===== src/rtl/led_pkg.sv =====
// Shared definitions for the breathing-LED path: the FSM phase encoding that
// status/debug logic decodes from the `phase` output.
package led_pkg;

    typedef enum logic [1:0] {
        RAMP_UP   = 2'd0,
        HOLD_HIGH = 2'd1,
        RAMP_DOWN = 2'd2,
        HOLD_LOW  = 2'd3
    } phase_t;

endpackage : led_pkg


===== src/rtl/step_tick.sv =====
// Enable-gated prescaler: one-cycle tick every CYCLES enabled clocks, held at
// zero while disabled so a re-enable always waits a full CYCLES period.
module step_tick #(
    parameter int CYCLES = 4
) (
    input  logic clk_in,
    input  logic rst,
    input  logic en,
    output logic tick
);

    localparam int CW = (CYCLES > 2) ? $clog2(CYCLES) : 1;
    localparam logic [CW-1:0] CNT_LAST = CW'(CYCLES - 1);

    logic [CW-1:0] cnt_q;
    logic [CW-1:0] cnt_d;
    logic          at_last;

    assign at_last = (cnt_q == CNT_LAST);
    assign tick    = en & at_last;

    always_comb begin
        cnt_d = '0;
        if (en && !at_last) begin
            cnt_d = cnt_q + 1'b1;
        end
    end

    always_ff @(posedge clk_in or posedge rst) begin
        if (rst) begin
            cnt_q <= '0;
        end else begin
            cnt_q <= cnt_d;
        end
    end

endmodule : step_tick


===== src/rtl/led_breather.sv =====
// Breathing LED: triangle duty pattern (ramp up, hold, ramp down, hold) stepped
// by a slow tick, rendered through a period-synchronous PWM and output register.
module led_breather
    import led_pkg::*;
#(
    parameter int CLK_HZ      = 100_000_000,
    parameter int PWM_BITS    = 8,
    parameter int STEP_CYCLES = 392_157,
    parameter int HOLD_STEPS  = 64
) (
    input  logic                clk_in,
    input  logic                rst,
    input  logic                en,
    output logic                led,
    output logic [PWM_BITS-1:0] duty,
    output logic [1:0]          phase
);

    localparam int HW = (HOLD_STEPS > 1) ? $clog2(HOLD_STEPS) : 1;
    localparam logic [PWM_BITS-1:0] DUTY_MAX  = '1;
    localparam logic [HW-1:0]       HOLD_LAST = HW'(HOLD_STEPS - 1);

    if (CLK_HZ < 1 || STEP_CYCLES < 2 || HOLD_STEPS < 1 || PWM_BITS < 1) begin : g_param_check
        $error("led_breather: illegal parameter combination");
    end

    logic tick;

    step_tick #(
        .CYCLES (STEP_CYCLES)
    ) u_step_tick (
        .clk_in (clk_in),
        .rst    (rst),
        .en     (en),
        .tick   (tick)
    );

    phase_t              state_q, state_d;
    logic [PWM_BITS-1:0] duty_q,  duty_d;
    logic [HW-1:0]       hold_q,  hold_d;
    logic [PWM_BITS-1:0] pwm_q;
    logic [PWM_BITS-1:0] lat_q;
    logic                led_q;

    // Duty saturates at the extremes; the hold states count ticks before turning.
    always_comb begin
        state_d = state_q;
        duty_d  = duty_q;
        hold_d  = hold_q;
        if (tick) begin
            case (state_q)
                RAMP_UP: begin
                    if (duty_q != DUTY_MAX) begin
                        duty_d = duty_q + 1'b1;
                    end
                    if (duty_q >= DUTY_MAX - 1'b1) begin
                        state_d = HOLD_HIGH;
                        hold_d  = '0;
                    end
                end
                HOLD_HIGH: begin
                    if (hold_q == HOLD_LAST) begin
                        state_d = RAMP_DOWN;
                    end else begin
                        hold_d = hold_q + 1'b1;
                    end
                end
                RAMP_DOWN: begin
                    if (duty_q != '0) begin
                        duty_d = duty_q - 1'b1;
                    end
                    if (duty_q <= {{(PWM_BITS-1){1'b0}}, 1'b1}) begin
                        state_d = HOLD_LOW;
                        hold_d  = '0;
                    end
                end
                HOLD_LOW: begin
                    if (hold_q == HOLD_LAST) begin
                        state_d = RAMP_UP;
                    end else begin
                        hold_d = hold_q + 1'b1;
                    end
                end
                default: begin
                    state_d = RAMP_UP;
                end
            endcase
        end
    end

    always_ff @(posedge clk_in or posedge rst) begin
        if (rst) begin
            state_q <= RAMP_UP;
            duty_q  <= '0;
            hold_q  <= '0;
        end else begin
            state_q <= state_d;
            duty_q  <= duty_d;
            hold_q  <= hold_d;
        end
    end

    // Duty is sampled only at the period boundary so a PWM period never glitches.
    always_ff @(posedge clk_in or posedge rst) begin
        if (rst) begin
            pwm_q <= '0;
            lat_q <= '0;
            led_q <= 1'b0;
        end else begin
            pwm_q <= pwm_q + 1'b1;
            if (pwm_q == DUTY_MAX) begin
                lat_q <= duty_q;
            end
            led_q <= en & (pwm_q < lat_q);
        end
    end

    assign led   = led_q;
    assign duty  = duty_q;
    assign phase = state_q;

endmodule : led_breather


===== config.mk =====
export PLATFORM = asap7
export DESIGN_NAME = led_breather
export DESIGN_NICKNAME = d
export VERILOG_FILES = /design/src/rtl/led_pkg.sv /design/src/rtl/step_tick.sv /design/src/rtl/led_breather.sv
export SDC_FILE = /design/constraint.sdc
export NUM_CORES = 1
export LEC_CHECK = 0
export BUFFER_PORTS_ARGS = -buffer_cell BUFx2_ASAP7_75t_R
export CAP_MARGIN = 5
export CORE_MARGIN = 1
export CORE_UTILIZATION = 66
export CORNER = BC
export DETAILED_ROUTE_END_ITERATION = 12
export HOLD_SLACK_MARGIN = 10.0
export PLACE_DENSITY = 0.85
export SKIP_CTS_REPAIR_TIMING = 1
export SYNTH_ARGS = -nofsm -noshare
export SYNTH_HDL_FRONTEND = slang
export SYNTH_HIERARCHICAL = 1
export SYNTH_MINIMUM_KEEP_SIZE = 0
export SYNTH_SLANG_ARGS = --single-unit

===== constraint.sdc =====
# times in ps, capacitances in fF
create_clock -name clk_in -period 660 [get_ports clk_in]
set_input_delay 99 -clock clk_in [delete_from_list [all_inputs] [get_ports clk_in]]
set_output_delay 99 -clock clk_in [all_outputs]
set_load 0.5 [all_outputs]

Word-level counts from Yosys, hierarchy flattened
Index checks and enable logic that the tools add are counted.
Word-level totals
  register bits after elaboration: 52
  input bits: 3
Cells by class
  add/subtract/negate cells: 5
  $lt $le $gt $ge: 3
  eq/ne operators: 14
  mux-type cells: 13
  bitwise logic cells: 2
  reduce and logical (&&, ||, !) cells: 9
Operators with widths (number)
  $add 19x1->19 const B: 1
  $eq 19x19->1 const B: 1
  $mux 19: 1
  $mux 6: 3
  $pmux 6 s3: 1
  $add 8x1->8 const B: 2
  $mux 8: 2
  $pmux 8 s2: 1
  $ne 2x2->1 const B: 7
  $eq 8x8->1 const B: 1
  $ge 8x8->1 const B: 1
  $le 8x1->1 const B: 1
  $lt 8x8->1: 1
  $mux 2: 4
  $ne 8x8->1 const B: 1
  $pmux 2 s4: 1
  $reduce_and 4->1: 2
  $reduce_bool 8->1: 1
  $sub 8x1->8 const B: 1
  $add 6x1->6 const B: 1
  $eq 6x6->1 const B: 1
  $reduce_and 5->1: 1
  $eq 2x2->1 const B: 2
  $and 1x1->1: 2
  other kinds (6): 6

Logic depth before layout (Yosys ltp)
Gate-level depths: netlist of the first run.
  depth after elaboration: 4
  depth in mapped cells: 11

Cells and area by module
Netlist of the first run, hierarchy kept.
By module, submodules not included
  led_breather: times used 1, cells each 179, area an instance 26.944 um^2, sequential area each 12.510 um^2
  step_tick: times used 1, cells each 98, area an instance 15.440 um^2, sequential area each 7.203 um^2

Worst setup path before layout of the first run
Ideal clock, no wire load.
  path kind: register -> register
  from: register u_step_tick.cnt_q[14]
  to: register hold_q[0]
  data arrival time: 269.3 ps
  data required time: 644.5 ps
  path slack: 375.2 ps
  cell stages (with the launch flop): 11
  period minus slack after synthesis: 284.8 ps
  cells stage by stage: DFFASRHQNx1 OR4x1 OR4x1 OR4x1 INVx1 INVx1 OR5x1 AO221x1 BUFx3 OR3x1 OAI21x1
Between the ends
  cells in the longest elaborated chain, start to end: 3
RTL lines
  start: declaration: line step_tick.sv:15  | logic [CW-1:0] cnt_q;
  start signal: assignment: line step_tick.sv:33  | cnt_q <= cnt_d;
  $eq 19x19->1: line step_tick.sv:19  | assign at_last = (cnt_q == CNT_LAST);
  $and 1x1->1: line step_tick.sv:20  | assign tick = en & at_last;
  named net tick: line led_breather.sv:27  | logic tick;
  $reduce_and 4->1 (no source line)
  end signal: assignment: line led_breather.sv:99  | hold_q <= hold_d;
  end: declaration: line led_breather.sv:40  | logic [HW-1:0] hold_q, hold_d;
The timed path passes the listed nets, and every way through them passes these cells.
A chain may end at the register's enable or synchronous reset.

Worst setup path in the final report of the first run
Ends and elaborated chain as after synthesis.

==> metrics.md, run 1 <==
| Metric | Value |
|---|---|
| Layout cell share with drive strength beyond 1 | `29.0%` |
| Residual DRC | `0` |
| # rows | `29` |
| GRT busiest layer | `M2` |
| Max-cap violations | `0` |
| Slew @ Worst Pin | `209 ps` |
| Crit-path max cell delay | `59 ps` |
| Cts bufs inserted | `5` |
| Final min period | `301 ps` |
| Routed vias | `2705` |
| Period utilization | `45.6%` |
| HPWL reported at the end of detailed placement | `467 µm` |
| Critical path startpoint category | `flop` |
| Cell variety after synth | `38` |
| Unrepaired setup endpoints after global routing | `false` |
| First-pass GRT wire length | `1040 µm` |
| Slowest-stage cell, CP | `DFFASRHQNx1` |
| Inst Count DP | `388` |
| Synthesized area | `42.4 µm²` |
| M3 Use GR | `16.1%` |
| Family with the most delay on the worst path | `simple AND/OR/NAND/NOR gates` |
| Worst vdd ir | `1010 µV` |
| Worst r2r path cells | `9` |
| Final TNS setup | `0 ps` |
| Finished Core Util | `74.9%` |
| Clock Pin Slew Worst Setup and Hold Paths | `33 ps` |
| Syn. warnings | `33` |
| 1st-iter DRT viols | `94` |
| Placer Congestion | `0.539` |
| CTS root buffer | `BUFx2` |
| Maximum clock path buffer count | `2` |
| # diodes | `0` |
| Antenna-violating nets left | `0` |
| Crit path cell chain | `OR4x1, OR4x1, OR4x1, INVx1, INVx1, OR5x1, AO221x1, OR3x1, OAI21x1` |
| Total clock sinks | `52` |
| Hold Slack | `42.2 ps` |
| Comb pwr share | `8.3%` |
| Vias in the first global route | `2383` |
| Psw | `0.0000477 W` |
| Grt M4 use | `2.16%` |
| TritonRoute pass-1 iters | `3` |
| Largest net degree at the start of global routing | `34` |
| Sequential cell fraction of total power | `55.6%` |
| Crit-path max FO | `7` |
| Placeable Area | `62.2 µm²` |
| Synth area leader | `DFFASRHQNx1` |
| Die width | `10.0 µm` |
| Worst path bufs/invs | `2` |
| Sequential share of the synthesized area | `46.5%` |
| Pwr Density | `3120 nW/µm²` |
| Achievable Freq | `3320 MHz` |
| Per-cell routed wire length | `1.60 µm` |
| Critical Path End Type | `flop` |
| Syn avg cell area | `0.153 µm²` |
| Via-per-instance ratio | `6.83` |
| Hold Crit Start | `pwm_q[0]` |
| Final setup vio count | `0` |
| Worst Setup SP | `u_step_tick/cnt_q[14]` |
| Endpoints failing hold | `0` |
| Nets | `340` |
| GRT Resource Usage Total | `7.93%` |
| Setup CP Type | `flop to flop` |
| Critical Path RT | `692 ps` |
| GR M2 Demand/Resource | `18.4%` |
| Die Height | `10.0 µm` |
| Max Slew Vio Count | `0` |
| Finished Layout Cells | `396` |
| Main synth FF type | `DFFASRHQNx1` |
| Status | `complete, no violations` |
| CP arrival | `333 ps` |
| Stages on the worst setup path | `9` |
| Int Power | `0.0000978 W` |
| H-tree Lvls | `2` |
| Post-Synthesis Cells | `277` |
| Post-Route WL | `634 µm` |
| Top cell by count, worst path | `OR4x1` |
| P_leak | `23.2 nW` |
| Asr flop ratio synth | `100%` |
| Top-count cell post-synth | `DFFASRHQNx1` |
| Initial Utilization | `68.2%` |
| WHS Path Cells | `0` |
| I/O pins | `14` |
| Post-synth top cells | `DFFASRHQNx1 (52), INVx1 (30), NAND2x1 (23)` |
| Fillers | `318` |
| Share of the synthesized area in the top cell type | `46.5%` |
| Die area | `100 µm²` |
| HP Class | `flop to flop` |
| Slew margin rel. | `34.6%` |
| Seq cells post-synth | `52` |
| Port Buffers | `13` |
| Clock Skews | `5.03 ps` |
| Clock Latency Late Sink | `43 ps` |
| Clock power frac | `36.1%` |
| CTS tree | `done` |
| Net Sw Frac | `32.8%` |
| Total grt overflow | `0` |
| Largest cells by area after synthesis | `DFFASRHQNx1 (47%), NAND2x1 (4.7%), XNOR2x2 (3.8%)` |
| Area Growth Syn to Fin | `9.91%` |
| Total power | `0.000146 W` |
| Worst r2r src | `u_step_tick/cnt_q[14]` |
power groups by stage:
stage | sequential (W) | clock (W) | combinational [W]
final | 0.0000809 | 0.0000526 | 0.0000121
after global routing | 0.0000810 | 0.0000561 | 0.0000127
after CTS | 0.0000808 | 0.0000531 | 0.0000119
after detailed placement | 0.0000834 | 0 | 0.0000119
after global placement | 0.0000833 | 0 | 0.0000118
after floorplan | 0.0000824 | 0 | 0.0000123
sequential cells by signal, summed over array words and instances, names as in the netlist:
signal and count:
led 1, phase 2, lat_q 8, duty 8, hold_q 6, pwm_q 8, u_step_tick/cnt_q 19
path summary, 6_finish.rpt:
check / to / slack [ps]
worst max-delay path: hold_q[0] / 359
worst min-delay path: pwm_q[0] / 42
worst max register to register: hold_q[0] / 359
worst min register to register: pwm_q[0] / 42
max in group asynchronous: hold_q[1] / 520
min in group asynchronous: u_step_tick/cnt_q[7] / 79
area by class of cell:
| type | count | area, µm² | area share [%] |
|---|---|---|---|
| Multi-Input combinational cell | 183 | 20.0 | 43.0 |
| Sequential cell | 52 | 19.7 | 42.3 |
| Tie cell | 52 | 2.27 | 4.88 |
| Tap cell | 58 | 1.69 | 3.63 |
| Inverter | 30 | 1.31 | 2.82 |
| Timing Repair Buffer | 13 | 0.948 | 2.03 |
| Clock buffer | 7 | 0.510 | 1.10 |
| Clock inverter | 1 | 0.102 | 0.219 |
cells in the final DEF, fill, tap and decap left out, types with 8 or more instances in the layout:
cell,n
OR3x1,16
OA211x2,9
XNOR2x2,10
DFFASRHQNx1,52
AND3x1,12
XOR2x2,8
NAND2x1,23
OR4x1,12
OAI21x1,13
BUFx2,20
TIEHIx1,52
INVx1,30
AND2x2,10
OA21x2,13
metal layers:
layer	up-vias	wire length [µm]	part of all wire (%)
M4	14	55	8.7
M5	0	13	2.1
M6	0	0	0
M2	1502	242	38
M7	-	0	0
M3	169	322	51
M1	1020	-	-
logic make-up (layout without fill, tap and decap cells):
group                      count (synthesis)  after routing  synth area share [%]
buffers and inverters                     40             51                  6.02
adders and majority gates                  1              1                 0.310
xor gates and xnor gates                  18             18                  6.81
other                                      2             52                 0.206
DFF                                       52             52                  46.5
and+or+nand+nor                          108            108                  24.3
AOI/OAI and AO/OA                         56             56                  15.8
through the flow:
stage / instance area [µm²] / worst slack (ps)
finish: 46.6 / 359
detailed placement: 46.0 / 363
global route: 46.6 / 351
floorplan: 44.6 / 375
global placement: 46.0 / 368
CTS: 46.6 / 360
Power figures use the tool's default switching activity.
==> run 2: changes to the inputs <==
--- a/config.mk
+++ b/config.mk
@@ -8,11 +8,11 @@
 export BUFFER_PORTS_ARGS = -buffer_cell BUFx2_ASAP7_75t_R
 export CAP_MARGIN = 5
 export CORE_MARGIN = 1
-export CORE_UTILIZATION = 66
+export CORE_UTILIZATION = 55
 export CORNER = BC
 export DETAILED_ROUTE_END_ITERATION = 12
 export HOLD_SLACK_MARGIN = 10.0
-export PLACE_DENSITY = 0.85
+export PLACE_DENSITY = 0.75
 export SKIP_CTS_REPAIR_TIMING = 1
 export SYNTH_ARGS = -nofsm -noshare
 export SYNTH_HDL_FRONTEND = slang
==> constraint.sdc (replaced) <==
# times in ps, capacitances in fF
create_clock -name clk_in -period 259 [get_ports clk_in]
set_input_delay 38.85 -clock clk_in [delete_from_list [all_inputs] [get_ports clk_in]]
set_output_delay 38.85 -clock clk_in [all_outputs]
set_load 0.5 [all_outputs]
==> run 2 against run 1 <==
Compared with the run above: the run now ends with setup timing unresolved; die area increased by 16%; hold slack got worse by 27 ps; critical path depth unchanged; clock power increased to 3.0 times the previous value; largest cell class unchanged; highest routed layer unchanged.
==> metrics.md, run 2 (same netlist as run 1, synthesis figures left out) <==
| Metric | Value |
|---|---|
| Setup CP Type | `flop to flop` |
| Worst vdd ir | `3090 µV (+210%)` |
| HPWL reported at the end of detailed placement | `494 µm (+5.9%)` |
| Fillers | `395 (+24%)` |
| Crit path cell chain | `OR4x1, OR4x1, OR4x1, INVx2, INVx2, OR5x1, AO221x2, OR3x1, OAI21x1` |
| Place WS | `-10.2 ps (-374 ps)` |
| Placer Congestion | `0.573 (+6.4%)` |
| Clock Skews | `5.12 ps (+0.0897 ps)` |
| Area Growth Syn to Fin | `15.2%` |
| Inst Count DP | `413 (+6.4%)` |
| TritonRoute pass-1 iters | `4 (+1)` |
| Worst setup margin | `-6.75 ps (-366 ps)` |
| Crit-path max cell delay | `47 ps (-12 ps)` |
| Multi-input gate area | `20.0 µm² (about the same)` |
| Finished Core Util | `64.6% (-10 points)` |
| R2R setup slack | `-7 ps (-366 ps)` |
| Total grt overflow | `0 (unchanged)` |
| DR WL M3 | `330 µm (+2.5%)` |
| Endpoints failing hold | `0 (unchanged)` |
| Clock Pin Slew Worst Setup and Hold Paths | `33 ps (about the same)` |
| I/O pins | `14 (unchanged)` |
| Vias in the first global route | `2520 (+5.7%)` |
| Placeable Area | `75.6 µm² (+22%)` |
| Residual DRC | `0 (unchanged)` |
| Largest net degree at the start of global routing | `34 (unchanged)` |
| 1st-iter DRT viols | `66 (-30%)` |
| Family with the most delay on the worst path | `simple AND/OR/NAND/NOR gates` |
| Achievable Freq | `3760 MHz (+13%)` |
| Die area | `116 µm² (+16%)` |
| Final setup vio count | `11 (+11)` |
| Flip-flop count of the largest register after layout | `19 (unchanged)` |
| WL M2 | `258 µm (+6.6%)` |
| Register area | `19.7 µm² (unchanged)` |
| Slew @ Worst Pin | `115 ps (-93.9 ps)` |
| Via-per-instance ratio | `6.48 (-5.2%)` |
| # diodes | `0 (unchanged)` |
| Status | `finished with violations` |
| Final min period | `266 ps (-35.3 ps)` |
| Per-cell routed wire length | `1.55 µm (-3.0%)` |
| Critical path startpoint category | `flop` |
| Nets | `361 (+6.2%)` |
| Cts bufs inserted | `5 (unchanged)` |
| Post-Route WL | `657 µm (+3.6%)` |
| Worst r2r src | `u_step_tick/cnt_q[15]` |
| Crit-path max FO | `7 (unchanged)` |
| Die width | `10.8 µm (+7.6%)` |
| Critical Path End Type | `flop` |
| CTS root buffer | `BUFx2` |
| Top cell by count, worst path | `OR4x1` |
| Unrepaired setup endpoints after global routing | `true` |
| Period utilization | `103% (+57 points)` |
| # rows | `32 (+10%)` |
| Register name with the most flops | `u_step_tick/cnt_q` |
| Routed vias | `2740 (+1.3%)` |
| Initial Utilization | `56.1% (-12 points)` |
| Failing checks | `setup timing` |
| GRT Resource Usage Total | `7.50% (-0.43 points)` |
| First-pass GRT wire length | `1140 µm (+8.9%)` |
| P_leak | `26.3 nW (+13%)` |
| Slowest-stage cell, CP | `DFFASRHQNx1` |
| Worst path bufs/invs | `2 (unchanged)` |
| Layout cell share with drive strength beyond 1 | `34.0% (+5.0 points)` |
| CTS tree | `done` |
| Antenna-violating nets left | `0 (unchanged)` |
| Total clock sinks | `52 (unchanged)` |
| Slew margin rel. | `63.9% (+29 points)` |
| HP Class | `primary input to async pin` |
| Die Height | `10.8 µm (+7.6%)` |
| Pwr Density | `8100 nW/µm² (+160%)` |
| Port Buffers | `13 (unchanged)` |
| Max-cap violations | `0 (unchanged)` |
| Maximum clock path buffer count | `2 (unchanged)` |
| Total power | `0.000395 W (+170%)` |
| Critical R2R Capture | `hold_q[0]` |
| CP arrival | `296 ps (-37 ps)` |
| Routed wl M4 | `52 µm (-5.5%)` |
| H-tree Lvls | `2 (unchanged)` |
| Critical Path RT | `289 ps (-403 ps)` |
| Clock Latency Late Sink | `42 ps (about the same)` |
| Worst r2r path cells | `9 (unchanged)` |
| Most frequent cells in the layout | `DFFASRHQNx1 (52), TIEHIx1 (52), INVx1 (28), NAND2x1 (23), BUFx3 (21)` |
| Max Slew Vio Count | `0 (unchanged)` |
| Finished Layout Cells | `423 (+6.8%)` |
[run 2: worst max-delay path by stage]
stage	startpoint	end	slack [ps]	cells after the start
global placement	u_step_tick/cnt_q[12]	hold_q[0]	-7	9
floorplan	u_step_tick/cnt_q[14]	hold_q[3]	-11	10
detailed placement	u_step_tick/cnt_q[12]	hold_q[0]	-10	9
global route	u_step_tick/cnt_q[14]	hold_q[0]	-11	9
CTS	u_step_tick/cnt_q[12]	hold_q[0]	-14	9
finish	u_step_tick/cnt_q[15]	hold_q[0]	-7	9
[run 2: worst register-to-register path, stage by stage (launching register included)]
cell	delay, ps
DFFASRHQNx1	47
OR4x1	35
OR4x1	29
OR4x1	27
INVx2	10
INVx2	6
OR5x1	32
AO221x2	36
OR3x1	26
OAI21x1	6
[run 2: power breakdown]
part / internal, W / total [W] / switching, W
clock: 0.0000636 / 0.000156 / 0.0000922
sequential: 0.000199 / 0.000203 / 0.00000410
combinational: 0.0000122 / 0.0000360 / 0.0000238
[run 2: metrics by stage]
stage / area, µm² / setup TNS, ps / hold slack, ps
4_1_cts: 48.6 / -88.1 / 18.0
2_1_floorplan: 44.6 / -62.8 / 42.0
6_report: 48.8 / -46.4 / 15.2
5_1_grt: 48.8 / -95.8 / 16.4
3_3_place_gp: 47.8 / -22.4 / 45.4
3_5_place_dp: 47.8 / -40.0 / 48.0
[run 2: routing by layer]
layer  up-vias  part of all wire, %  global-route usage [%]
M5           0                  2.4                    2.00
M7           -                    0                       0
M2        1529                   39                    18.0
M3         130                   50                    15.0
M4          19                  7.9                    1.78
M6           0                    0                       0
M1        1062                    -                       -
[run 2: final cells by class]
cell class	instances	share of cell area, %
clock buffers	7	1.46
well taps	64	3.82
repair buffers	34	5.70
clock inverters	1	0.149
multi-input cells	183	41.1
tie cells	52	4.66
inverters	30	2.75
flip-flops and latches	52	40.4
==> run 3: changes to the inputs <==
--- a/config.mk
+++ b/config.mk
@@ -13,6 +13,7 @@
 export DETAILED_ROUTE_END_ITERATION = 12
 export HOLD_SLACK_MARGIN = 10.0
 export PLACE_DENSITY = 0.75
+export RECOVER_POWER = 100
 export SKIP_CTS_REPAIR_TIMING = 1
 export SYNTH_ARGS = -nofsm -noshare
 export SYNTH_HDL_FRONTEND = slang
==> run 3 against run 2 <==
Compared with the run above: the flow still finishes with violations (setup timing); cell area hardly changed; clock power hardly changed; sequential share of layout area hardly changed; flip-flop and latch count stayed put; maximum frequency stayed put; utilization is 0.058 points lower; critical path depth stayed put; sequential power hardly changed; clock-buffer cell count stayed put; clock skew is 0.30 ps higher; via count is 0.22% higher; critical endpoint unchanged; largest power group unchanged.
==> metrics.md, run 3 (same netlist as run 1, synthesis figures left out) <==
| Metric | Value |
|---|---|
| Status | `finished with violations` |
| Failing checks | `setup timing` |
| Critical Path End Type | `flop` |
| # diodes | `0 (unchanged)` |
| Flip-flop count of the largest register after layout | `19 (unchanged)` |
| Die Height | `10.8 µm (unchanged)` |
| Area Growth Syn to Fin | `15.1% (about the same)` |
| Finished Layout Cells | `423 (unchanged)` |
| Crit-path max FO | `7 (unchanged)` |
| Die area | `116 µm² (unchanged)` |
| TritonRoute pass-1 iters | `4 (unchanged)` |
| Final TNS setup | `-46.4 ps (+0.000600 ps)` |
| Fillers | `397 (+0.51%)` |
| Achievable Freq | `3760 MHz (unchanged)` |
| Maximum clock path buffer count | `2 (unchanged)` |
| Period utilization | `103% (about the same)` |
| Nets | `361 (unchanged)` |
| Port Buffers | `13 (unchanged)` |
| R2R setup slack | `-7 ps (about the same)` |
| Placer Congestion | `0.573 (unchanged)` |
| Top cell by count, worst path | `OR4x1` |
| Pwr Density | `8100 nW/µm² (about the same)` |
| Crit path to | `hold_q[0]` |
| Clock Pin Slew Worst Setup and Hold Paths | `34 ps (about the same)` |
| Worst path bufs/invs | `2 (unchanged)` |
| Crit-path max cell delay | `47 ps (about the same)` |
| Total grt overflow | `0 (unchanged)` |
| Multi-input gate area | `20.0 µm² (unchanged)` |
| Critical R2R Capture | `hold_q[0]` |
| Antenna-violating nets left | `0 (unchanged)` |
| First-pass GRT wire length | `1140 µm (unchanged)` |
| Register area | `19.7 µm² (unchanged)` |
| Inst Count DP | `413 (unchanged)` |
| Critical path startpoint category | `flop` |
| Total clock sinks | `52 (unchanged)` |
| Routed vias | `2746 (+0.22%)` |
| CP arrival | `296 ps (about the same)` |
| Cts bufs inserted | `5 (unchanged)` |
| 1st-iter DRT viols | `70 (+6.1%)` |
| H-tree Lvls | `2 (unchanged)` |
| Setup CP Type | `flop to flop` |
| HPWL reported at the end of detailed placement | `494 µm (unchanged)` |
| Final min period | `266 ps (-0.0000800 ps)` |
| Initial Utilization | `56.1% (unchanged)` |
| # rows | `32 (unchanged)` |
| I/O pins | `14 (unchanged)` |
| CTS tree | `done` |
| Slowest-stage cell, CP | `DFFASRHQNx1` |
| Worst r2r path cells | `9 (unchanged)` |
| Register name with the most flops | `u_step_tick/cnt_q` |
| P_leak | `26.2 nW (-0.32%)` |
| Endpoints failing hold | `0 (unchanged)` |
| Layout cell share with drive strength beyond 1 | `34.0% (unchanged)` |
| Place WS | `-10.2 ps (unchanged)` |
| Slew margin rel. | `63.9% (about the same)` |
| Slew @ Worst Pin | `115 ps (-0.00789 ps)` |
| Hold Slack | `18.8 ps (+3.59 ps)` |
| Crit path cell chain | `OR4x1, OR4x1, OR4x1, INVx2, INVx2, OR5x1, AO221x2, OR3x1, OAI21x1` |
| Worst vdd ir | `3090 µV (about the same)` |
| Per-cell routed wire length | `1.55 µm (unchanged)` |
| Final setup vio count | `11 (unchanged)` |
| Vias in the first global route | `2520 (unchanged)` |
| Residual DRC | `0 (unchanged)` |
| Stages on the worst setup path | `9 (unchanged)` |
| Critical Path RT | `289 ps (about the same)` |
| Max Slew Vio Count | `0 (unchanged)` |
| Largest net degree at the start of global routing | `34 (unchanged)` |
| Max-cap violations | `0 (unchanged)` |
| Die width | `10.8 µm (unchanged)` |
| Most frequent cells in the layout | `DFFASRHQNx1 (52), TIEHIx1 (52), INVx1 (28), NAND2x1 (23), BUFx2 (21)` |
| Total power | `0.000395 W (about the same)` |
| Worst setup margin | `-6.75 ps (+0.0000800 ps)` |
| Worst r2r src | `u_step_tick/cnt_q[15]` |
| Clock Skews | `5.42 ps (+0.295 ps)` |
| HP Class | `primary input to async pin` |
| Worst Setup SP | `u_step_tick/cnt_q[15]` |
| Family with the most delay on the worst path | `simple AND/OR/NAND/NOR gates` |
| Via-per-instance ratio | `6.49 (+0.22%)` |
| CTS root buffer | `BUFx2` |
| Unrepaired setup endpoints after global routing | `true` |
| GRT Resource Usage Total | `7.50% (unchanged)` |
| Placeable Area | `75.6 µm² (unchanged)` |
| Clock Latency Late Sink | `43 ps (about the same)` |
| Post-Route WL | `657 µm (unchanged)` |
==> run 3: cell count changes in the layout (fill, tap and decap cells not counted) <==
cell   before  now
BUFx2      18   21
BUFx3      21   18
==> run 3: cell type report <==
cell class                      count  share of cell area (%)
Clock buffer                        7                    1.46
Clock inverter                      1                   0.149
Inverter                           30                    2.75
Multi-Input combinational cell    183                    41.1
Sequential cell                    52                    40.4
Tap cell                           64                    3.83
Tie cell                           52                    4.66
Timing Repair Buffer               34                    5.62
==> run 3: stage by stage <==
step / area [µm²] / util [%]
2_1_floorplan: 44.6 / -
3_3_place_gp: 47.8 / 63.3
3_5_place_dp: 47.8 / 63.3
4_1_cts: 48.6 / 64.3
5_1_grt: 48.8 / 64.5
6_report: 48.8 / 64.5
==> run 3: worst min-delay path by stage <==
stage          slack (ps)  cells after the start  startpoint              endpoint
6_report               19                      2         rst  u_step_tick/cnt_q[1]
5_1_grt                22                      2         rst  u_step_tick/cnt_q[6]
4_1_cts                18                      3         rst              pwm_q[2]
3_5_place_dp           48                      0    pwm_q[0]              pwm_q[0]
3_3_place_gp           45                      0    pwm_q[0]              pwm_q[0]
2_1_floorplan          42                      0    pwm_q[0]              pwm_q[0]
==> run 3: worst reg2reg max path: stages (launching register included) <==
cell	delay [ps]
DFFASRHQNx1	47
OR4x1	35
OR4x1	29
OR4x1	27
INVx2	10
INVx2	6
OR5x1	32
AO221x2	36
OR3x1	26
OAI21x1	6
==> run 3: power by group <==
| part | total [W] | internal, W | switching [W] |
|---|---|---|---|
| registers | 0.000204 | 0.000199 | 0.00000410 |
| clock network | 0.000156 | 0.0000636 | 0.0000924 |
| logic | 0.0000355 | 0.0000117 | 0.0000238 |
==> run 3: per-layer routing <==
layer,GRT usage [%],routed length [µm]
M5,2.00,16
M2,18.0,260
M7,0,0
M3,15.0,330
M6,0,0
M4,1.78,50
